Note: the PDK is modified. The flow below ran on ASAP7 with modified .lib files, in which the cells' delays, pin capacitances and power were randomly rescaled. The results are therefore not those of the original ASAP7. The other PDK files (.lef, .gds, wire RC) are unchanged.

--- config.mk ---
export PLATFORM = asap7
export DESIGN_NAME = ps2_host_tx
export DESIGN_NICKNAME = d
export VERILOG_FILES = /design/src/rtl/ps2_pkg.sv /design/src/rtl/ps2_line_sync.sv /design/src/rtl/ps2_host_tx.sv
export SDC_FILE = /design/constraint.sdc
export NUM_CORES = 1
export LEC_CHECK = 0
export ABC_AREA = 1
export BUFFER_PORTS_ARGS = -buffer_cell BUFx3_ASAP7_75t_R
export CAP_MARGIN = 20
export CORE_ASPECT_RATIO = 1.5
export CORE_MARGIN = 0.75
export CORE_UTILIZATION = 60
export CORNER = TC
export DETAILED_ROUTE_END_ITERATION = 10
export PLACE_DENSITY_LB_ADDON = 0.2
export SLEW_MARGIN = 0
export SYNTH_ARGS = -nofsm -noshare
export SYNTH_HDL_FRONTEND = slang
export SYNTH_SLANG_ARGS = --single-unit
export TC_NLDM_LIB_FILES = /design/modified/asap7sc7p5t_AO_RVT_TT_nldm_211120.lib /design/modified/asap7sc7p5t_INVBUF_RVT_TT_nldm_220122.lib /design/modified/asap7sc7p5t_OA_RVT_TT_nldm_211120.lib /design/modified/asap7sc7p5t_SIMPLE_RVT_TT_nldm_211120.lib /design/modified/asap7sc7p5t_SEQ_RVT_TT_nldm_220123.lib
export TNS_END_PERCENT = 10
--- constraint.sdc ---
# times in ps, capacitances in fF
create_clock -name clk -period 495 [get_ports clk]
set_input_delay 99 -clock clk [delete_from_list [all_inputs] [get_ports clk]]
set_output_delay 99 -clock clk [all_outputs]
set_load 1 [all_outputs]
--- src/rtl/ps2_pkg.sv ---
// Shared PS/2 definitions: state encoding, timing conversion, frame and mouse command constants.
package ps2_pkg;

   typedef enum logic [2:0] {
      ST_IDLE    = 3'd0,
      ST_INHIBIT = 3'd1,
      ST_REQ     = 3'd2,
      ST_SHIFT   = 3'd3,
      ST_ACK     = 3'd4
   } state_t;

   // Clock frequency in Hz divided by this gives cycles per microsecond.
   localparam int unsigned US_TO_CYCLES = 1_000_000;

   localparam int unsigned DATA_BITS = 8;
   localparam int unsigned STOP_EDGE = 10;

   localparam logic [7:0] CMD_RESET  = 8'hFF;
   localparam logic [7:0] CMD_ENABLE = 8'hF4;

   // Converts a duration in microseconds to system clock cycles.
   function automatic int unsigned us_to_cycles(input int unsigned freq_hz, input int unsigned us);
      return (freq_hz / US_TO_CYCLES) * us;
   endfunction

endpackage

--- src/rtl/ps2_line_sync.sv ---
// Two-flop synchroniser for one raw PS/2 line plus falling-edge detect.
// Flops reset to 1, the idle level of a pulled-up open-drain line.
module ps2_line_sync (
   input  logic clk,
   input  logic rst_n,
   input  logic line,
   output logic level,
   output logic fall_c
);

   logic meta;
   logic prev;

   // Synchroniser chain and one-cycle history of the synchronised level.
   always_ff @(posedge clk or negedge rst_n) begin
      if (!rst_n) begin
         meta  <= 1'b1;
         level <= 1'b1;
         prev  <= 1'b1;
      end else begin
         meta  <= line;
         level <= meta;
         prev  <= level;
      end
   end

   assign fall_c = prev & ~level;

endmodule

--- src/rtl/ps2_host_tx.sv ---
// PS/2 host-to-device transmitter: inhibit, request-to-send, clock out 8 data bits,
// odd parity and stop, then read the device ACK.
// Optional macro PS2_TX_TIMEOUT_EN adds a watchdog on device clocking.
module ps2_host_tx
   import ps2_pkg::*;
#(
   parameter int unsigned CLK_FREQ_HZ = 100_000_000,
   parameter int unsigned INHIBIT_US  = 100,
   parameter int unsigned TIMEOUT_US  = 15000
) (
   input  logic       clk,
   input  logic       rst_n,
   input  logic [7:0] tx_data,
   input  logic       tx_valid,
   output logic       tx_ready,
   input  logic       ps2_clk_in,
   input  logic       ps2_data_in,
   output logic       ps2_clk_oe,
   output logic       ps2_data_oe,
   output logic       tx_done,
   output logic       tx_err
);

   localparam int unsigned INHIBIT_CYCLES = us_to_cycles(CLK_FREQ_HZ, INHIBIT_US);
   localparam int unsigned INH_W          = $clog2(INHIBIT_CYCLES + 1);

   state_t           state, state_d;
   logic [INH_W-1:0] inh_cnt, inh_d;
   logic [3:0]       bit_cnt, bit_d;
   logic [7:0]       data_q, data_d;
   logic             parity_q, parity_d;
   logic             clk_oe_d, data_oe_d, ready_d, done_d, err_d;
   logic             clk_level_unused;
   logic             clk_fall;
   logic             data_level;
   logic             data_fall_unused;

   ps2_line_sync u_clk_sync (
      .clk    (clk),
      .rst_n  (rst_n),
      .line   (ps2_clk_in),
      .level  (clk_level_unused),
      .fall_c (clk_fall)
   );

   ps2_line_sync u_data_sync (
      .clk    (clk),
      .rst_n  (rst_n),
      .line   (ps2_data_in),
      .level  (data_level),
      .fall_c (data_fall_unused)
   );

`ifdef PS2_TX_TIMEOUT_EN
   localparam int unsigned TIMEOUT_CYCLES = us_to_cycles(CLK_FREQ_HZ, TIMEOUT_US);
   localparam int unsigned WD_W           = $clog2(TIMEOUT_CYCLES + 1);

   logic [WD_W-1:0] wd_cnt, wd_d;

   // Watchdog register: cycles since the last device clock edge while clocking is expected.
   always_ff @(posedge clk or negedge rst_n) begin
      if (!rst_n) wd_cnt <= '0;
      else        wd_cnt <= wd_d;
   end
`else
   localparam int unsigned timeout_unused = TIMEOUT_US;
`endif

   // State, datapath and registered outputs.
   always_ff @(posedge clk or negedge rst_n) begin
      if (!rst_n) begin
         state       <= ST_IDLE;
         inh_cnt     <= '0;
         bit_cnt     <= '0;
         data_q      <= '0;
         parity_q    <= 1'b0;
         ps2_clk_oe  <= 1'b0;
         ps2_data_oe <= 1'b0;
         tx_ready    <= 1'b1;
         tx_done     <= 1'b0;
         tx_err      <= 1'b0;
      end else begin
         state       <= state_d;
         inh_cnt     <= inh_d;
         bit_cnt     <= bit_d;
         data_q      <= data_d;
         parity_q    <= parity_d;
         ps2_clk_oe  <= clk_oe_d;
         ps2_data_oe <= data_oe_d;
         tx_ready    <= ready_d;
         tx_done     <= done_d;
         tx_err      <= err_d;
      end
   end

   // Next-state and next-output logic; line drives are computed for the state being entered.
   always_comb begin
      state_d   = state;
      inh_d     = inh_cnt;
      bit_d     = bit_cnt;
      data_d    = data_q;
      parity_d  = parity_q;
      clk_oe_d  = ps2_clk_oe;
      data_oe_d = ps2_data_oe;
      done_d    = 1'b0;
      err_d     = 1'b0;
`ifdef PS2_TX_TIMEOUT_EN
      wd_d      = '0;
`endif

      case (state)
         ST_IDLE: begin
            clk_oe_d  = 1'b0;
            data_oe_d = 1'b0;
            bit_d     = '0;
            if (tx_valid && tx_ready) begin
               data_d    = tx_data;
               parity_d  = ~^tx_data;
               inh_d     = '0;
               state_d   = ST_INHIBIT;
               clk_oe_d  = 1'b1;
               data_oe_d = (INHIBIT_CYCLES == 1);
            end
         end
         ST_INHIBIT: begin
            if (inh_cnt == INH_W'(INHIBIT_CYCLES - 1)) begin
               state_d   = ST_REQ;
               clk_oe_d  = 1'b0;
               data_oe_d = 1'b1;
               bit_d     = '0;
            end else begin
               inh_d     = inh_cnt + INH_W'(1);
               data_oe_d = (inh_d == INH_W'(INHIBIT_CYCLES - 1));
            end
         end
         ST_REQ: begin
            state_d = ST_SHIFT;
         end
         ST_SHIFT: begin
            if (clk_fall) begin
               bit_d = bit_cnt + 4'd1;
               if (bit_cnt < 4'(DATA_BITS)) begin
                  data_oe_d = ~data_q[bit_cnt[2:0]];
               end else if (bit_cnt == 4'(DATA_BITS)) begin
                  data_oe_d = ~parity_q;
               end else begin
                  data_oe_d = 1'b0;
                  state_d   = ST_ACK;
               end
            end
         end
         ST_ACK: begin
            if (clk_fall) begin
               done_d    = ~data_level;
               err_d     = data_level;
               state_d   = ST_IDLE;
               clk_oe_d  = 1'b0;
               data_oe_d = 1'b0;
               bit_d     = '0;
            end
         end
         default: begin
            state_d   = ST_IDLE;
            clk_oe_d  = 1'b0;
            data_oe_d = 1'b0;
            bit_d     = '0;
         end
      endcase

`ifdef PS2_TX_TIMEOUT_EN
      if (state == ST_REQ || state == ST_SHIFT || state == ST_ACK) begin
         wd_d = clk_fall ? '0 : wd_cnt + WD_W'(1);
         if (wd_cnt == WD_W'(TIMEOUT_CYCLES - 1)) begin
            state_d   = ST_IDLE;
            clk_oe_d  = 1'b0;
            data_oe_d = 1'b0;
            bit_d     = '0;
            done_d    = 1'b0;
            err_d     = 1'b1;
            wd_d      = '0;
         end
      end
`endif

      ready_d = (state_d == ST_IDLE);
   end

endmodule

--- asap7_excerpts/config.mk ---
# From asap7/config.mk (excerpt)
# A value set with ?= is a default, which the design's own settings replace.
export DONT_USE_CELLS          = *x1p*_ASAP7* *xp*_ASAP7*
export DONT_USE_CELLS          += SDF* ICG*
export PLACE_DENSITY ?= 0.60
export MIN_ROUTING_LAYER       ?= M2
export MIN_CLK_ROUTING_LAYER   ?= M4
export MAX_ROUTING_LAYER       ?= M7
--- asap7_excerpts/tech.lef ---
# From asap7/lef/asap7_tech_1x_201209.lef (excerpt)
LAYER M1
  TYPE ROUTING ;
  DIRECTION VERTICAL ;
  PITCH 0.036 ;
  WIDTH 0.018 ;
END M1
LAYER M2
  TYPE ROUTING ;
  DIRECTION HORIZONTAL ;
  WIDTH 0.018 ;
  PITCH 0.045 0.036 ;
END M2
LAYER M3
  TYPE ROUTING ;
  DIRECTION VERTICAL ;
  PITCH 0.036 ;
  WIDTH 0.018 ;
END M3
LAYER M4
  TYPE ROUTING ;
  DIRECTION HORIZONTAL ;
  PITCH 0.048 ;
  WIDTH 0.024 ;
END M4
LAYER M5
  TYPE ROUTING ;
  DIRECTION VERTICAL ;
  PITCH 0.048 ;
  WIDTH 0.024 ;
END M5
LAYER M6
  TYPE ROUTING ;
  DIRECTION HORIZONTAL ;
  PITCH 0.064 ;
  WIDTH 0.032 ;
END M6
LAYER M7
  TYPE ROUTING ;
  DIRECTION VERTICAL ;
  PITCH 0.064 ;
  WIDTH 0.032 ;
  TYPE ROUTING ;
  DIRECTION VERTICAL ;
END M7
# From asap7/lef/asap7sc7p5t_28_R_1x_220121a.lef (excerpt)
SITE asap7sc7p5t
  CLASS CORE ;
  SIZE 0.054 BY 0.270 ;
END asap7sc7p5t
--- asap7_excerpts/setRC.tcl ---
# From asap7/setRC.tcl (excerpt)
# Resistance in kohm and capacitance in fF, per um of wire. Final timing uses extracted values instead.
set_layer_rc -layer M2 -resistance 4.62311E-02 -capacitance 1.84542E-01
set_layer_rc -layer M3 -resistance 3.63251E-02 -capacitance 1.53955E-01
set_layer_rc -layer M4 -resistance 2.03083E-02 -capacitance 1.89434E-01
set_layer_rc -layer M5 -resistance 1.93005E-02 -capacitance 1.71593E-01
set_layer_rc -layer M6 -resistance 1.18619E-02 -capacitance 1.76146E-01
set_layer_rc -layer M7 -resistance 1.25311E-02 -capacitance 1.47030E-01
set_wire_rc -signal -resistance 3.23151E-02 -capacitance 1.73323E-01
set_wire_rc -clock -resistance 5.13971E-02 -capacitance 1.44549E-01
--- asap7_excerpts/modified/cells.lib ---
/* modified .lib: these are not the original PDK's values */
/* An excerpt, not the whole library; the values are the modified ones that the flow read. Cells:
   for some kinds of gate, the type with the most total area after synthesis of the first run. Some
   cells of the worst setup path after layout of the first run are included. Delay tables are given
   for some arcs of that path, cut to the rows and columns near its slews and loads. Further tables
   are examples, with their first few index points only. Units and nominal conditions, the same in
   each file, are given once. Everything else is left out. */
/* /design/modified/asap7sc7p5t_AO_RVT_TT_nldm_211120.lib (modified) */
library (asap7sc7p5t_AO_RVT_TT_nldm_211120) {
  delay_model : table_lookup;
  capacitive_load_unit (1,ff);
  leakage_power_unit : "1pW";
  time_unit : "1ps";
  voltage_unit : "1V";
  nom_voltage : 0.7;
  lu_table_template (delay_template_7x7_x1) {
    variable_1 : input_net_transition;
    variable_2 : total_output_net_capacitance;
  }
  power_lut_template (power_template_7x7_x1) {
    variable_1 : input_transition_time;
    variable_2 : total_output_net_capacitance;
  }
  cell (AO21x1_ASAP7_75t_R) {
    area : 0.08748;
    leakage_power () {
      value : 162.586;
    }
    pin (Y) {
      direction : output;
      function : "(A1 * A2) + (B)";
      max_capacitance : 46.08;
      internal_power () {
        related_pin : "B";
        when : "(!A1 * !A2)";
        rise_power (power_template_7x7_x1) {
          index_1 ("5, 10");
          index_2 ("0.72, 1.44");
          values ( \
            "0.0566003, 0.0588706", \
            "0.0542707, 0.0564127" \
          );
        }
      }
    }
    pin (A1) {
      direction : input;
      capacitance : 0.689471;
    }
    pin (A2) {
      direction : input;
      capacitance : 0.706825;
    }
    pin (B) {
      direction : input;
      capacitance : 0.707714;
    }
  }
  cell (AOI21x1_ASAP7_75t_R) {
    area : 0.11664;
    pin (Y) {
      direction : output;
      function : "(!A1 * !B) + (!A2 * !B)";
      max_capacitance : 23.04;
      timing () {
        related_pin : "A2";
        timing_sense : negative_unate;
        timing_type : combinational;
        cell_fall (delay_template_7x7_x1) {
          index_1 ("20, 40");
          index_2 ("5.76, 11.52");
          values ( \
            "20.4929, 33.4383", \
            "24.281, 37.2423" \
          );
        }
      }
    }
    pin (A1) {
      direction : input;
      capacitance : 1.37952;
    }
    pin (A2) {
      direction : input;
      capacitance : 1.19448;
    }
    pin (B) {
      direction : input;
      capacitance : 1.40662;
    }
  }
}
/* /design/modified/asap7sc7p5t_INVBUF_RVT_TT_nldm_220122.lib (modified) */
library (asap7sc7p5t_INVBUF_RVT_TT_nldm_211120) {
  lu_table_template (delay_template_7x7_x1) {
    variable_1 : input_net_transition;
    variable_2 : total_output_net_capacitance;
  }
  cell (BUFx2_ASAP7_75t_R) {
    area : 0.0729;
    leakage_power () {
      value : 110.505;
    }
    pin (Y) {
      direction : output;
      function : "A";
      max_capacitance : 92.16;
      timing () {
        related_pin : "A";
        timing_sense : positive_unate;
        timing_type : combinational;
        cell_rise (delay_template_7x7_x1) {
          index_1 ("5, 10");
          index_2 ("1.44, 2.88, 5.76");
          values ( \
            "15.2538, 18.2403, 23.6219", \
            "16.855, 19.7787, 25.259" \
          );
        }
      }
    }
    pin (A) {
      direction : input;
      capacitance : 0.657163;
    }
  }
  cell (INVx1_ASAP7_75t_R) {
    area : 0.04374;
    leakage_power () {
      value : 39.9039;
    }
    pin (Y) {
      direction : output;
      function : "!A";
      max_capacitance : 46.08;
      timing () {
        related_pin : "A";
        timing_sense : negative_unate;
        timing_type : combinational;
        cell_rise (delay_template_7x7_x1) {
          index_1 ("5, 10, 20");
          index_2 ("0.72, 1.44");
          values ( \
            "6.56179, 9.34919", \
            "8.26439, 11.0351", \
            "11.0135, 14.5052" \
          );
        }
      }
    }
    pin (A) {
      direction : input;
      capacitance : 0.619928;
    }
  }
}
/* /design/modified/asap7sc7p5t_OA_RVT_TT_nldm_211120.lib (modified) */
library (asap7sc7p5t_OA_RVT_TT_nldm_211120) {
  lu_table_template (delay_template_7x7_x1) {
    variable_1 : input_net_transition;
    variable_2 : total_output_net_capacitance;
  }
  cell (OAI21x1_ASAP7_75t_R) {
    area : 0.11664;
    leakage_power () {
      value : 117.671;
    }
    pin (Y) {
      direction : output;
      function : "(!A1 * !A2) + (!B)";
      max_capacitance : 46.08;
      timing () {
        related_pin : "A1";
        timing_sense : negative_unate;
        timing_type : combinational;
        cell_rise (delay_template_7x7_x1) {
          index_1 ("5, 10");
          index_2 ("0.72, 1.44, 2.88");
          values ( \
            "7.95533, 10.1497, 14.5046", \
            "9.12342, 11.3398, 15.7222" \
          );
        }
      }
    }
    pin (A1) {
      direction : input;
      capacitance : 1.54624;
    }
    pin (A2) {
      direction : input;
      capacitance : 1.32397;
    }
    pin (B) {
      direction : input;
      capacitance : 1.73846;
    }
  }
}
/* /design/modified/asap7sc7p5t_SIMPLE_RVT_TT_nldm_211120.lib (modified) */
library (asap7sc7p5t_SIMPLE_RVT_TT_nldm_211120) {
  lu_table_template (delay_template_7x7_x1) {
    variable_1 : input_net_transition;
    variable_2 : total_output_net_capacitance;
  }
  power_lut_template (power_template_7x7_x1) {
    variable_1 : input_transition_time;
    variable_2 : total_output_net_capacitance;
  }
  cell (AND2x4_ASAP7_75t_R) {
    area : 0.1458;
    pin (Y) {
      direction : output;
      function : "(A * B)";
      max_capacitance : 184.32;
      timing () {
        related_pin : "A";
        timing_sense : positive_unate;
        timing_type : combinational;
        cell_rise (delay_template_7x7_x1) {
          index_1 ("40, 80");
          index_2 ("2.88, 5.76");
          values ( \
            "23.6457, 26.9746", \
            "28.4985, 31.8746" \
          );
        }
      }
    }
    pin (A) {
      direction : input;
      capacitance : 0.981907;
    }
    pin (B) {
      direction : input;
      capacitance : 0.94696;
    }
  }
  cell (AND3x1_ASAP7_75t_R) {
    area : 0.08748;
    leakage_power () {
      value : 157.186;
    }
    pin (Y) {
      direction : output;
      function : "(A * B * C)";
      max_capacitance : 46.08;
      timing () {
        related_pin : "B";
        timing_sense : positive_unate;
        timing_type : combinational;
        cell_rise (delay_template_7x7_x1) {
          index_1 ("40, 80");
          index_2 ("0.72, 1.44");
          values ( \
            "27.2302, 30.6908", \
            "32.4836, 35.9674" \
          );
        }
      }
      internal_power () {
        related_pin : "C";
        rise_power (power_template_7x7_x1) {
          index_1 ("5, 10, 20");
          index_2 ("0.72, 1.44, 2.88");
          values ( \
            "0.0923038, 0.0963302, 0.100658", \
            "0.0892685, 0.0931104, 0.097464", \
            "0.0847936, 0.0882794, 0.090442" \
          );
        }
      }
    }
    pin (A) {
      direction : input;
      capacitance : 0.566165;
    }
    pin (B) {
      direction : input;
      capacitance : 0.530894;
    }
    pin (C) {
      direction : input;
      capacitance : 0.530198;
    }
  }
  cell (AND5x2_ASAP7_75t_R) {
    area : 0.2916;
    pin (Y) {
      direction : output;
      function : "(A * B * C * D * E)";
      max_capacitance : 368.64;
      timing () {
        related_pin : "B";
        timing_sense : positive_unate;
        timing_type : combinational;
        cell_rise (delay_template_7x7_x1) {
          index_1 ("10, 20, 40");
          index_2 ("5.76, 11.52");
          values ( \
            "41.5174, 53.3285", \
            "43.654, 55.4669", \
            "47.7552, 59.618" \
          );
        }
      }
    }
    pin (A) {
      direction : input;
      capacitance : 0.957518;
    }
    pin (B) {
      direction : input;
      capacitance : 0.911012;
    }
    pin (C) {
      direction : input;
      capacitance : 0.938705;
    }
    pin (D) {
      direction : input;
      capacitance : 0.909713;
    }
    pin (E) {
      direction : input;
      capacitance : 0.897537;
    }
  }
  cell (NAND2x1_ASAP7_75t_R) {
    area : 0.08748;
    leakage_power () {
      value : 143.24;
    }
    pin (Y) {
      direction : output;
      function : "(!A) + (!B)";
      max_capacitance : 46.08;
      timing () {
        related_pin : "A";
        timing_sense : negative_unate;
        timing_type : combinational;
        cell_rise (delay_template_7x7_x1) {
          index_1 ("5, 10, 20");
          index_2 ("0.72, 1.44, 2.88");
          values ( \
            "11.5186, 14.8088, 21.2263", \
            "13.4227, 16.8209, 23.217", \
            "17.4833, 20.8175, 27.2928" \
          );
        }
      }
    }
    pin (A) {
      direction : input;
      capacitance : 1.42586;
    }
    pin (B) {
      direction : input;
      capacitance : 1.42608;
    }
  }
  cell (NOR2x1_ASAP7_75t_R) {
    area : 0.08748;
    leakage_power () {
      value : 90.2691;
    }
    pin (Y) {
      direction : output;
      function : "(!A * !B)";
      max_capacitance : 46.08;
    }
    pin (A) {
      direction : input;
      capacitance : 1.2517;
    }
    pin (B) {
      direction : input;
      capacitance : 1.27147;
    }
  }
  cell (NOR2x2_ASAP7_75t_R) {
    area : 0.1458;
    pin (Y) {
      direction : output;
      function : "(!A * !B)";
      max_capacitance : 92.16;
      timing () {
        related_pin : "A";
        timing_sense : negative_unate;
        timing_type : combinational;
        cell_rise (delay_template_7x7_x1) {
          index_1 ("80, 160");
          index_2 ("1.44, 2.88, 5.76, 11.52");
          values ( \
            "25.2993, 31.6489, 42.1325, 59.4076", \
            "30.7803, 39.5923, 53.7103, 75.6048" \
          );
        }
      }
      timing () {
        related_pin : "B";
        timing_sense : negative_unate;
        timing_type : combinational;
        cell_rise (delay_template_7x7_x1) {
          index_1 ("20, 40, 80, 160");
          index_2 ("11.52, 23.04, 46.08");
          values ( \
            "40.7836, 68.4206, 123.603", \
            "48.7541, 76.4823, 131.925", \
            "64.0112, 93.471, 148.738", \
            "84.1475, 123.267, 182.024" \
          );
        }
      }
    }
    pin (A) {
      direction : input;
      capacitance : 2.41349;
    }
    pin (B) {
      direction : input;
      capacitance : 2.56354;
    }
  }
  cell (OR3x1_ASAP7_75t_R) {
    area : 0.08748;
    leakage_power () {
      value : 93.8472;
    }
    pin (Y) {
      direction : output;
      function : "(A) + (B) + (C)";
      max_capacitance : 46.08;
      timing () {
        related_pin : "A";
        timing_sense : positive_unate;
        timing_type : combinational;
        cell_rise (delay_template_7x7_x1) {
          index_1 ("5, 10, 20");
          index_2 ("0.72, 1.44");
          values ( \
            "14.9013, 18.3288", \
            "16.778, 20.1991", \
            "19.998, 23.4274" \
          );
        }
      }
    }
    pin (A) {
      direction : input;
      capacitance : 0.573764;
    }
    pin (B) {
      direction : input;
      capacitance : 0.53647;
    }
    pin (C) {
      direction : input;
      capacitance : 0.536748;
    }
  }
  cell (TIEHIx1_ASAP7_75t_R) {
    area : 0.04374;
    leakage_power () {
      value : 0.771613;
    }
    pin (H) {
      direction : output;
      function : "1";
    }
  }
  cell (XOR2x2_ASAP7_75t_R) {
    area : 0.16038;
    leakage_power () {
      value : 229.723;
    }
    pin (Y) {
      direction : output;
      function : "(A * !B) + (!A * B)";
      max_capacitance : 92.16;
      timing () {
        related_pin : "A";
        timing_sense : positive_unate;
        timing_type : combinational;
        when : "!B";
        cell_rise (delay_template_7x7_x1) {
          index_1 ("5, 10, 20");
          index_2 ("1.44, 2.88, 5.76");
          values ( \
            "30.9084, 36.1503, 45.1341", \
            "32.527, 37.7654, 46.749", \
            "35.5282, 40.7422, 49.6945" \
          );
        }
      }
    }
    pin (A) {
      direction : input;
      capacitance : 1.33521;
    }
    pin (B) {
      direction : input;
      capacitance : 1.40944;
    }
  }
}
/* /design/modified/asap7sc7p5t_SEQ_RVT_TT_nldm_220123.lib (modified) */
library (asap7sc7p5t_SEQ_RVT_TT_nldm_220123) {
  lu_table_template (delay_template_7x7) {
    variable_1 : input_net_transition;
    variable_2 : total_output_net_capacitance;
  }
  power_lut_template (passive_power_template_7x1) {
    variable_1 : input_transition_time;
  }
  cell (DFFASRHQNx1_ASAP7_75t_R) {
    area : 0.37908;
    leakage_power () {
      value : 352.037;
    }
    pin (QN) {
      direction : output;
      function : "IQN";
      max_capacitance : 46.08;
      timing () {
        related_pin : "CLK";
        timing_sense : non_unate;
        timing_type : rising_edge;
        cell_fall (delay_template_7x7) {
          index_1 ("40, 80");
          index_2 ("5.76, 11.52");
          values ( \
            "132.544, 163.917", \
            "144.469, 175.847" \
          );
        }
      }
    }
    pin (CLK) {
      direction : input;
      capacitance : 0.638801;
      internal_power () {
        when : "(!D * !RESETN * !SETN * !QN)";
        rise_power (passive_power_template_7x1) {
          index_1 ("5, 10");
          values ( \
            "0.234972, 0.232415" \
          );
        }
      }
    }
    pin (D) {
      direction : input;
      capacitance : 0.775117;
    }
    pin (RESETN) {
      direction : input;
      capacitance : 1.02091;
    }
    pin (SETN) {
      direction : input;
      capacitance : 1.48964;
    }
    ff (IQN,IQNN) {
      clear : "!SETN";
      clocked_on : "CLK";
      next_state : "!D";
      preset : "!RESETN";
    }
  }
}
(results with the modified .lib)
# [Yosys cells after proc, flatten, opt, wreduce, memory -nomap -nowiden]
# Index checks and enable logic that the tools add are counted.
[totals] word_cells=78 regBits=40 input_bits=13
[classes] eq_ne=12 mux=29 reduce_logical=11 bitwise_logic=7 add_sub_neg=2 magnitude_cmp=2
[ops] op="$eq 14x14->1 const B" n=2
[ops] op="$mux 14" n=2
[ops] op="$pmux 14 s2" n=1
[ops] op="$mux 3" n=6
[ops] op="$pmux 4 s4" n=1
[ops] op="$pmux 3 s5" n=1
[ops] op="$add 14x1->14 const B" n=1
[ops] op="$mux 1" n=12
[ops] op="$mux 4" n=3
[ops] op="$ne 2x2->1 const B" n=5
[ops] op="$reduce_and 3->1" n=3
[ops] op="$pmux 1 s4" n=2
[ops] op="$reduce_xnor 8->1" n=1
[ops] op="$eq 3x2->1 const B" n=2
[ops] op="$logic_not 3->1" n=2
[ops] op="$not 1->1" n=6
[ops] op="$add 4x1->4 const B" n=1
[ops] op="$eq 4x4->1 const B" n=1
[ops] op="$lt 3x4->1 const B" n=1
[ops] op="$lt 4x4->1 const B" n=1
[ops] op="$reduce_and 4->1" n=1
[ops] op="$bmux 1 s3" n=1
[ops] op="$eq 3x1->1 const B" n=1
[ops] op="$eq 3x3->1 const B" n=1
[ops] op="5 further kinds" n=5

# [Logic depth before layout (Yosys ltp)]
# Gate-level depths: netlist of the first run.
[logic_depth] depth_word=6 mapped_depth=10 depth_no_buf=9

# [Modules after synthesis]
# Synthesis of the first run repeated with hierarchy kept, for this count alone.
[hier_totals] cells_unflattened=262 area_unflattened_um2=35.546
[modules_own_cells] module="ps2_host_tx" area_each_um2=32.601 seq_area_each_um2=13.268 cells_per_inst=246 n_inst=1
[modules_own_cells] module="ps2_line_sync" area_each_um2=1.473 seq_area_each_um2=1.137 cells_per_inst=8 n_inst=2

# [Worst setup path after synthesis of the first run]
# Ideal clock, no wire load.
[synth_timing] path_type="register to register" startpoint="reg inh_cnt[0]" endpoint="reg bit_cnt[0]" setup_slack_ps=149.8 n_path_buf=0 synth_period_minus_slack_ps=345.2 path_stages_with_launch=8 arrival_ps=306.5 cell_sequence="DFFASRHQNx1 -> NOR2x2 -> AND2x4 -> AND5x2 -> AND2x4 -> OAI21x1 -> NAND2x1 -> OAI21x1"
[synth_via] elab_chain_cells=3
[synth_rtl] item="from (decl)" line_no="ps2_host_tx.sv:28" text="logic [INH_W-1:0] inh_cnt, inh_d;"
[synth_rtl] item="from (signal assigned)" line_no="ps2_host_tx.sv:84" text="inh_cnt <= inh_d;"
[synth_rtl] item="$eq 14x14->1" line_no="ps2_host_tx.sv:126" text="if (inh_cnt == INH_W'(INHIBIT_CYCLES - 1)) begin"
[synth_rtl] item="$ne 2x2->1 (no line)"
[synth_rtl] item="$reduce_and 4->1 (no line)"
[synth_rtl] item="to (signal assigned)" line_no="ps2_host_tx.sv:85" text="bit_cnt <= bit_d;"
[synth_rtl] item="to (decl)" line_no="ps2_host_tx.sv:29" text="logic [3:0] bit_cnt, bit_d;"
# No other way between the ends.
# A chain may end at the register's enable or synchronous reset.

# [Worst setup path in the final report of the first run]
[layout_timing] startpoint="reg inh_cnt[0]" endpoint="reg tx_ready"
[layout_via] elab_chain_cells=4
[layout_rtl] item="$eq 14x14->1" line_no="ps2_host_tx.sv:126"
[layout_rtl] item="$mux 3" line_no="ps2_host_tx.sv:126"
[layout_rtl] item="$pmux 3 s5" line_no="ps2_host_tx.sv:111" text="case (state)"
[layout_rtl] item="$logic_not 3->1" line_no="ps2_host_tx.sv:185" text="ready_d = (state_d == ST_IDLE);"
[layout_rtl] item="net ready_d" line_no="ps2_host_tx.sv:32" text="logic clk_oe_d, data_oe_d, ready_d, done_d, err_d;"
[layout_rtl] item="to (signal assigned)" line_no="ps2_host_tx.sv:90" text="tx_ready <= ready_d;"
[layout_rtl] item="to (decl)" line_no="ps2_host_tx.sv:15" text="output logic tx_ready,"
# The timed path passes the listed nets, and every way through them passes these cells.

# [The excerpt's cells in the synthesized netlist of the first run]
[synth_cells_by_type] lib_cell="DFFASRHQNx1" n=40 total_area_um2=15.163
[synth_cells_by_type] lib_cell="AO21x1" n=29 total_area_um2=2.537
[synth_cells_by_type] lib_cell="AND3x1" n=25 total_area_um2=2.187
[synth_cells_by_type] lib_cell="INVx1" n=49 total_area_um2=2.143
[synth_cells_by_type] lib_cell="XOR2x2" n=11 total_area_um2=1.764
[synth_cells_by_type] lib_cell="OAI21x1" n=12 total_area_um2=1.400
[synth_cells_by_type] lib_cell="NOR2x1" n=15 total_area_um2=1.312
[synth_cells_by_type] lib_cell="AOI21x1" n=8 total_area_um2=0.933
[synth_cells_by_type] lib_cell="NAND2x1" n=7 total_area_um2=0.612
[synth_cells_by_type] lib_cell="NOR2x2" n=3 total_area_um2=0.437
[synth_cells_by_type] lib_cell="BUFx2" n=5 total_area_um2=0.364
[synth_cells_by_type] lib_cell="OR3x1" n=4 total_area_um2=0.350
[synth_cells_by_type] lib_cell="AND2x4" n=2 total_area_um2=0.292
[synth_cells_by_type] lib_cell="AND5x2" n=1 total_area_um2=0.292
[synth_cells_by_type] lib_cell="TIEHIx1" n=1 total_area_um2=0.044
[synth_cells_by_type] lib_cell="types not in the excerpt (13)" n=34 total_area_um2=4.257
[synth_cells_by_type] lib_cell="all cells" n=246 total_area_um2=34.088

# [Worst setup path after layout of the first run, arc by arc]
# Extracted parasitics: loads include the wires, and delays are computed at the effective capacitance, not at the whole load.
[layout_path_start] path_type="register to register" launch_clock_arrival_ps=52.0
[layout_path_arcs] lib_cell="DFFASRHQNx1" pins="CLK -> QN" edge_in_out="rise -> fall" input_wire_delay_ps=0.0 input_slew_ps=41.6 load_fF=5.80 cell_delay_ps=133.1 t_out_ps=185.1
[layout_path_arcs] lib_cell="NOR2x2" pins="A -> Y" edge_in_out="fall -> rise" input_wire_delay_ps=0.4 input_slew_ps=84.0 load_fF=5.41 cell_delay_ps=41.1 t_out_ps=226.6
[layout_path_arcs] lib_cell="AND2x4" pins="A -> Y" edge_in_out="rise -> rise" input_wire_delay_ps=0.3 input_slew_ps=54.9 load_fF=3.64 cell_delay_ps=26.2 t_out_ps=253.1
[layout_path_arcs] lib_cell="AND5x2" pins="B -> Y" edge_in_out="rise -> rise" input_wire_delay_ps=0.3 input_slew_ps=12.9 load_fF=3.82 cell_delay_ps=38.0 t_out_ps=291.5
[layout_path_arcs] lib_cell="AOI21x1" pins="A2 -> Y" edge_in_out="rise -> fall" input_wire_delay_ps=0.4 input_slew_ps=24.9 load_fF=7.07 cell_delay_ps=24.0 t_out_ps=315.8
[layout_path_arcs] lib_cell="NOR2x2" pins="B -> Y" edge_in_out="fall -> rise" input_wire_delay_ps=0.7 input_slew_ps=42.9 load_fF=12.01 cell_delay_ps=50.4 t_out_ps=366.9
[layout_path_arcs] lib_cell="AND3x1" pins="B -> Y" edge_in_out="rise -> rise" input_wire_delay_ps=1.3 input_slew_ps=79.1 load_fF=0.93 cell_delay_ps=33.4 t_out_ps=401.6
[layout_capture] arrival_ps=401.7 required_time_ps=526.2 setup_slack_ps=124.6

(results with the modified .lib)
==> results.yml, run 1 <==
cts:
  clock_tree.buffer_depth: 2
  ctsHoldBuffers: 0
  clkTransAtPathRegs_ps: 42
  ctsResizeCount: 0
  cts_tree: "done"
  cts_setup_buffers: 0
  clock_latency_ps: 54
  root_buffer: "BUFx2"
  cts_sinks: 40
  cts_max_level: 2
  cts_buffers: 5
logic_synthesis:
  syn_inst: 246
  synth-simple-area-share_pct: 19.59
  synth-xor-area-share_pct: 5.646
  ys_types: 28
  synth-seq-cells: 40
  syn_area_per_cell_um2: 0.1386
  synthAdderAreaFrac_pct: 0
  yosys_warnings: 1
  yosysSeqAreaShare_pct: 44.48
  synth_area_um2: 34.09
  synth_comb_area_leader: "compound AO/OA/AOI/OAI gates"
  synth-compound-area-share_pct: 22.20
hold_path:
  hold-path-endpoint: "u_clk_sync.meta"
  holdCritStartpoint: "ps2_clk_in"
  hold_path.class: "input pin to flop"
  whs_path_depth: 1
place:
  dp_hpwl_um: 450.6
  gp_congestion: 0.5332
  pre_cts_slack_ps: 132.8
  io_buffers: 17
  dp_cells: 363
routing:
  vias: 2221
  drt_wl_total_um: 567
  post_drt_via_cell_ratio: 5.987
  wl_per_cell_um: 1.528
  drt_iter0_markers: 41
  final_antenna_net_count: 0
  route.detailed.drc: 0
  drtPass1Iterations: 2
worst_setup_path:
  end_kind: "flop"
  crit_arrival_ps: 402
  required_ps: 526
  critical_path_class: "flop to flop"
  critPathLaunch: "inh_cnt[0]"
  worst_setup_path_start_kind: "flop"
  rrSetupSlack_ps: 125
  worstRegToRegCells: 6
  regToRegEndpoint: "tx_ready"
  r2r_start: "inh_cnt[0]"
  crit_fanout: 15
sta:
  finalHoldViolations: 0
  setup_viol: 0
  period_share_pct: 74.84
  rsz0062_at_grt: "false"
  slew_violations: 0
  tns_ps: 0
  setup_slack_ps: 124.6
  maxSlewHeadroom_pct: 46.99
  max_freq_mhz: 2699
  worst_pin_slew_ps: 169.6
  fin_skew_ps: 5.939
  period_needed_ps: 370.4
die:
  dieWidth_um: 7.654
  io_pins: 18
  die_h_um: 10.73
  start_util_pct: 62.70
  design.core.area_um2: 54.37
  placementRows: 33
  dieArea_um2: 82.14
final_layout:
  seq_area_um2: 15.16
  layout-drive-gt1-share_pct: 19.67
  multiInputGateArea_um2: 16.17
  area_growth_pct: 15.53
  fin_cells: 371
  layout.nets: 317
  fillers: 309
  num_antenna_cells: 0
run_status:
  status: "completed"
grt:
  grt_max_degree: 41
  grt_pass1_vias: 2164
  grt_usage_pct: 9.431
  grt_pass1_wl_um: 961
  overflow: 0
pwr:
  power_per_cell_area_nw_per_um2: 6096
  p_leak_uw: 0.03123
  ir_drop_mv: 1.367
run:
  drv_cap: 0
[through the flow]
stage                     hold slack, ps  utilization [%]  instance area [um2]  total power [uW]
after floorplan                    60.33                -                35.79             177.1
after global placement             66.09            71.33                38.78             191.2
after detailed placement           66.85            71.33                38.78             192.5
after CTS                          23.91            72.43                39.38             240.7
after global routing               19.59            72.43                39.38             249.6
final                              23.59            72.43                39.38             240.1
[registers in the layout (all words and copies together), names as in the netlist]
signal	flops
inh_cnt	14
data_q	8
bit_cnt	4
state	3
parity_q	1
ps2_clk_oe	1
ps2_data_oe	1
tx_done	1
tx_err	1
tx_ready	1
u_clk_sync.level	1
u_clk_sync.meta	1
u_clk_sync.prev	1
u_data_sync.level	1
u_data_sync.meta	1
[layout make-up]
cell class,instances,area share (%)
clock buffers,6,1.111
flip-flops and latches,40,38.50
tie cells,40,4.443
repair buffers,18,3.999
multi-input cells,149,41.06
well taps,66,4.887
clock inverters,2,0.4073
inverters,50,5.591
[synth_stat cells]
cell type	instances	area, um2
AND2x2	10	0.8748
AND2x4	2	0.2916
AND3x1	25	2.187
AND4x1	1	0.1021
AND5x1	1	0.1166
AND5x2	1	0.2916
AO21x1	29	2.537
AO22x1	9	1.181
AO31x2	3	0.6998
AO32x1	1	0.1166
AOI211x1	2	0.3499
AOI21x1	8	0.9331
AOI22x1	1	0.1458
BUFx2	5	0.3645
BUFx6f	1	0.1458
DFFASRHQNx1	40	15.16
INVx1	49	2.143
INVx2	1	0.05832
NAND2x1	7	0.6124
NOR2x1	15	1.312
NOR2x2	3	0.4374
OA21x2	2	0.2041
OAI21x1	12	1.400
OR3x1	4	0.3499
OR4x1	1	0.1021
TIEHIx1	1	0.04374
XNOR2x2	1	0.1604
XOR2x2	11	1.764
[power by group]
group          internal (uW)  total (uW)  switching [uW]
Clock                   9.29        49.5            40.2
Combinational           29.5        86.2            56.6
Sequential              84.1         104            20.2
[metal layers]
layer / routed length (um) / global-route usage (%)
M2: 173 / 16.92
M3: 346 / 23.44
M4: 31 / 1.742
M5: 16 / 3.221
M6: 0 / 0
M7: 0 / 0
[worst max-delay path by stage]
stage            endpoint  slack [ps]
6_report         tx_ready         125
5_1_grt          tx_ready         114
4_1_cts          tx_ready         127
3_5_place_dp     tx_ready         133
3_3_place_gp   bit_cnt[3]         141
2_1_floorplan  bit_cnt[0]         150
[logic make-up after synthesis]
group	Yosys count
and+or+nand+nor	70
AOI/OAI and AO/OA	67
buffers and inverters	56
DFF	40
xor gates and xnor gates	12
other	1
[critical path, cell delays in order, from the launching register on]
cell	delay, ps
DFFASRHQNx1	133
NOR2x2	41
AND2x4	26
AND5x2	38
AOI21x1	24
NOR2x2	50
AND3x1	33
[cells in the final DEF (no fill, tap or decap), types with 8 or more instances in the layout]
master / n
INVx1: 49
DFFASRHQNx1: 40
TIEHIx1: 40
AO21x1: 29
AND3x1: 25
BUFx3: 18
NOR2x1: 15
OAI21x1: 12
XOR2x2: 11
AND2x2: 10
AO22x1: 9
AOI21x1: 8
No activity file was read; power rests on OpenSTA's default activity.
==> inputs of run 2 (changes only) <==
- CORE_UTILIZATION: 60 -> 54
- clock period: 495 -> 340 ps (I/O delays scaled with it)
(results with the modified .lib)
==> run 2 against run 1 <==
Clock skew increased by 0.43 ps. Design area increased by 4.1%. Global-route usage decreased by 1.1 points. Power increased by 52%. Critical path depth unchanged. First-iteration DRC count decreased by 15%. Critical path type unchanged. Largest cell class unchanged.
==> results.yml, run 2 (same netlist as run 1, synthesis figures left out) <==
run_status:
  status: "completed"
place:
  gp_congestion: 0.5414
  dp_hpwl_um: 442.5
  dp_cells: 381
  io_buffers: 17
  place_area_um2: 40.12
die:
  dieArea_um2: 89.70
  placementRows: 35
  start_util_pct: 55.67
  die_h_um: 11.23
  io_pins: 18
  dieWidth_um: 7.987
  design.core.area_um2: 61.24
final_layout:
  fin_cells: 392
  seq_area_um2: 15.16
  largest_register_ffs: 14
  fillers: 329
  layout.nets: 334
  final_cell_mix: "49 x INVx1, 40 x DFFASRHQNx1, 40 x TIEHIx1"
  layout-drive-gt1-share_pct: 23.91
  design_area_um2: 40.98
  reg.largest.list: "inh_cnt x14, data_q x8, bit_cnt x4"
  num_antenna_cells: 0
  area_growth_pct: 20.23
  mostFrequentLayoutCell: "INVx1"
  multiInputGateArea_um2: 16.17
  largest_register: "inh_cnt"
  final_core_util_pct: 66.93
routing:
  drt_iter0_markers: 35
  dr_wl_m4_um: 35
  drt_wl_total_um: 569
  post_drt_via_cell_ratio: 5.811
  final_antenna_net_count: 0
  route.detailed.drc: 0
  wl_per_cell_um: 1.452
  wl_m2_um: 183
  vias: 2278
  drtPass1Iterations: 3
  wl_m3_um: 335
cts:
  clock_tree.buffer_depth: 2
  clock_latency_ps: 53
  root_buffer: "BUFx2"
  cts_sinks: 40
  clkTransAtPathRegs_ps: 42
  cts_max_level: 2
  cts_buffers: 5
  ctsResizeCount: 0
  cts_tree: "done"
worst_setup_path:
  rrSetupSlack_ps: 10
  crit_fanout: 15
  end_kind: "flop"
  required_ps: 370
  crit_arrival_ps: 360
  worst_setup_path_start_kind: "flop"
  critical_path_class: "flop to flop"
pwr:
  p_leak_uw: 0.03338
  power_per_cell_area_nw_per_um2: 8898
  ir_drop_mv: 2.565
hold_path:
  hold_path.class: "input pin to asynchronous set/reset pin"
sta:
  period_share_pct: 96.97
  setup_viol: 0
  holdWs_ps: 8.640
  slew_violations: 0
  finalHoldViolations: 0
  fin_skew_ps: 6.373
  tns_ps: 0
  worst_pin_slew_ps: 150.7
  rsz0062_at_grt: "false"
  max_freq_mhz: 3033
  period_needed_ps: 329.7
  maxSlewHeadroom_pct: 52.92
grt:
  grt_pass1_wl_um: 966
  overflow: 0
  grt_usage_pct: 8.330
  grt_pass1_vias: 2304
  grt_max_degree: 41
run:
  drv_cap: 0
## run 2: final timing paths
check,depth (start not counted),start,to
min reg2reg,1,u_clk_sync.meta,u_clk_sync.level
min,1,rst_n,tx_err
max reg2reg,6,inh_cnt[2],tx_ready
min in group clk,2,ps2_clk_in,u_clk_sync.meta
max,6,inh_cnt[2],tx_ready
max in group asynchronous,1,rst_n,tx_ready
## run 2: final cells by class
class	count	area share [%]
clock inverter	2	0.3557
sequential	40	37.00
inverter	50	5.372
timing repair buffer	35	7.399
tap	70	4.980
multi-input combinational	149	39.45
tie	40	4.269
clock buffer	6	1.174
## run 2: critical path, cell delays in order, from the launching register on
cell and delay [ps]:
DFFASRHQNx1 117, NOR2x2 32, AND2x4 25, AND5x2 38
AOI21x1 16, NOR2x2 45, AND3x1 34
## run 2: timing repair
item | CTS | global route
endpoints found under the setup margin | 0 | 2
endpoints found under the hold margin | 2 | 0
hold buffers | 2 | 0
setup buffers | 0 | 1
## run 2: metrics by stage
stage / power, uW / setup WS [ps]
floorplan: 257.9 / -1.101
global placement: 291.4 / 14.16
detailed placement: 292.1 / 13.81
CTS: 364.8 / 5.972
global route: 379.3 / 1.260
finish: 364.7 / 10.31
## run 2: report_power, final
part           total [uW]  internal, uW  leakage [uW]  switching, uW
clock network        73.7          15.0      0.000506           58.7
logic                 149          53.2        0.0252           95.9
registers             142           122       0.00767           19.5
total                 365           191        0.0334            174
## run 2: metal layers
layer / up-vias / share of wire [%] / track usage [%]
M1: 913 / - / -
M2: 1242 / 32 / 15.25
M3: 103 / 59 / 20.62
M4: 20 / 6.2 / 1.667
M5: 0 / 2.8 / 2.425
M6: 0 / 0 / 0
M7: - / 0 / 0
==> inputs of run 3 (changes only) <==
- BUFFER_PORTS_ARGS: -buffer_cell BUFx3_ASAP7_75t_R -> not set
- CORE_UTILIZATION: 54 -> 57
- DONT_BUFFER_PORTS: not set -> 1
- PLACE_DENSITY_LB_ADDON: 0.2 -> 0.05
(results with the modified .lib)
==> run 3 against run 2 <==
Global-route usage rose by 0.72 points. Highest routed layer unchanged. First-iteration DRC count grew 63%. Routed wire length increased by 2.3%. Sequential share of layout area is 1.0 points higher. Largest power group is now sequential cells. Critical path type unchanged. Largest cell class unchanged.
==> results.yml, run 3 (same netlist as run 1, synthesis figures left out) <==
run_status:
  status: "completed"
final_layout:
  final_cell_mix: "49 x INVx1, 40 x DFFASRHQNx1, 40 x TIEHIx1"
  num_antenna_cells: 0
  reg.largest.list: "inh_cnt x14, data_q x8, bit_cnt x4"
  area_growth_pct: 17.02
  final_core_util_pct: 69.37
  largest_register_ffs: 14
  layout-drive-gt1-share_pct: 21.54
  layout.nets: 323
  mostFrequentLayoutCell: "INVx1"
  largest_register: "inh_cnt"
  fin_cells: 379
worst_setup_path:
  worst_setup_path_start_kind: "flop"
  crit_arrival_ps: 359
  required_ps: 372
  regToRegEndpoint: "ps2_data_oe"
  critical_path_class: "flop to flop"
  rrSetupSlack_ps: 13
  r2r_start: "inh_cnt[5]"
  end_kind: "flop"
  crit_fanout: 5
  worstRegToRegCells: 8
sta:
  setup_viol: 0
  period_needed_ps: 326.5
  max_freq_mhz: 3062
  worst_pin_slew_ps: 219.7
  tns_ps: 0
  maxSlewHeadroom_pct: 31.35
  period_share_pct: 96.04
  rsz0062_at_grt: "false"
  finalHoldViolations: 0
  slew_violations: 0
  holdWs_ps: 8.963
  fin_skew_ps: 6.546
die:
  dieWidth_um: 7.814
  placementRows: 34
  io_pins: 18
  die_h_um: 10.97
  design.core.area_um2: 57.50
  dieArea_um2: 85.73
  start_util_pct: 59.28
routing:
  post_drt_via_cell_ratio: 5.860
  drt_wl_total_um: 582
  drtPass1Iterations: 2
  final_antenna_net_count: 0
  wl_per_cell_um: 1.536
  vias: 2221
  route.detailed.drc: 0
  drt_iter0_markers: 57
grt:
  grt_max_degree: 41
  overflow: 0
  grt_pass1_wl_um: 980
  grt_usage_pct: 9.046
  grt_pass1_vias: 2248
pwr:
  p_leak_uw: 0.03201
  finalPower_uw: 358.1
  ir_drop_mv: 2.281
  power_per_cell_area_nw_per_um2: 8978
place:
  io_buffers: 0
  dp_cells: 361
  dp_hpwl_um: 450.1
  gp_congestion: 0.5544
cts:
  cts_buffers: 5
  cts_max_level: 2
  clock_latency_ps: 53
  cts_sinks: 40
  cts_tree: "done"
  clock_tree.buffer_depth: 2
  root_buffer: "BUFx2"
  clkTransAtPathRegs_ps: 41
hold_path:
  hold_path.class: "input pin to flop"
  whs_path_depth: 2
  holdCritStartpoint: "tx_data[6]"
  hold-path-endpoint: "data_q[6]"
run:
  drv_cap: 0
-- run 3: cell types whose count changed in the layout (fill, tap and decap cells not counted) --
cell    previous run  this run
AND3x1            25        24
AND3x2             0         1
BUFx2              7        16
BUFx3             33        14
INVx3              2         0
INVx5              0         1
-- run 3: worst max-delay path: stages, from the launching register on --
cell         delay, ps
DFFASRHQNx1        115
NOR2x1              36
AND2x2              35
AND4x1              38
INVx1               20
AOI21x1             10
AND3x1              26
OAI21x1             12
AOI21x1             11
-- run 3: per-layer routing --
| layer | track usage, % | part of all wire, % | routed length [um] |
|---|---|---|---|
| M5 | 2.122 | 2.4 | 14 |
| M7 | 0 | 0 | 0 |
| M6 | 0 | 0 | 0 |
| M4 | 1.701 | 4.8 | 28 |
| M2 | 18.42 | 33 | 192 |
| M3 | 21.23 | 59 | 346 |
-- run 3: what timing repair did --
item                                    CTS  global route
gates resized for setup                   0             1
endpoints found under the setup margin    0             1
hold buffers                             10             0
setup buffers                             0             0
hold endpoints to repair                 47             0
-- run 3: per-stage QoR --
step / area (um2) / setup slack [ps]
2_1_floorplan: 35.79 / -1.101
3_3_place_gp: 38.49 / 17.81
3_5_place_dp: 38.49 / 15.15
4_1_cts: 39.88 / 9.119
5_1_grt: 39.89 / 0.9677
6_report: 39.89 / 13.46
-- run 3: final cells by class --
cell class / instances / area [um2]
well taps: 68 / 1.983
clock buffers: 7 / 0.5540
multi-input cells: 149 / 16.18
fillers: 341 / 17.61
flip-flops and latches: 40 / 15.16
repair buffers: 24 / 1.954
inverters: 50 / 2.202
clock inverters: 1 / 0.1021
tie cells: 40 / 1.750
-- run 3: worst max-delay path by stage --
stage               startpoint           to
floorplan           inh_cnt[0]   bit_cnt[0]
global placement    inh_cnt[2]  ps2_data_oe
detailed placement  inh_cnt[2]  ps2_data_oe
CTS                 inh_cnt[2]  ps2_data_oe
global route        inh_cnt[5]  ps2_data_oe
finish              inh_cnt[5]  ps2_data_oe
-- run 3: report_power, final --
group	switching, uW	total, uW	internal [uW]
Clock	58.6	75.1	16.5
Sequential	19.3	142	122
Combinational	92.9	141	48.4
Total	171	358	187
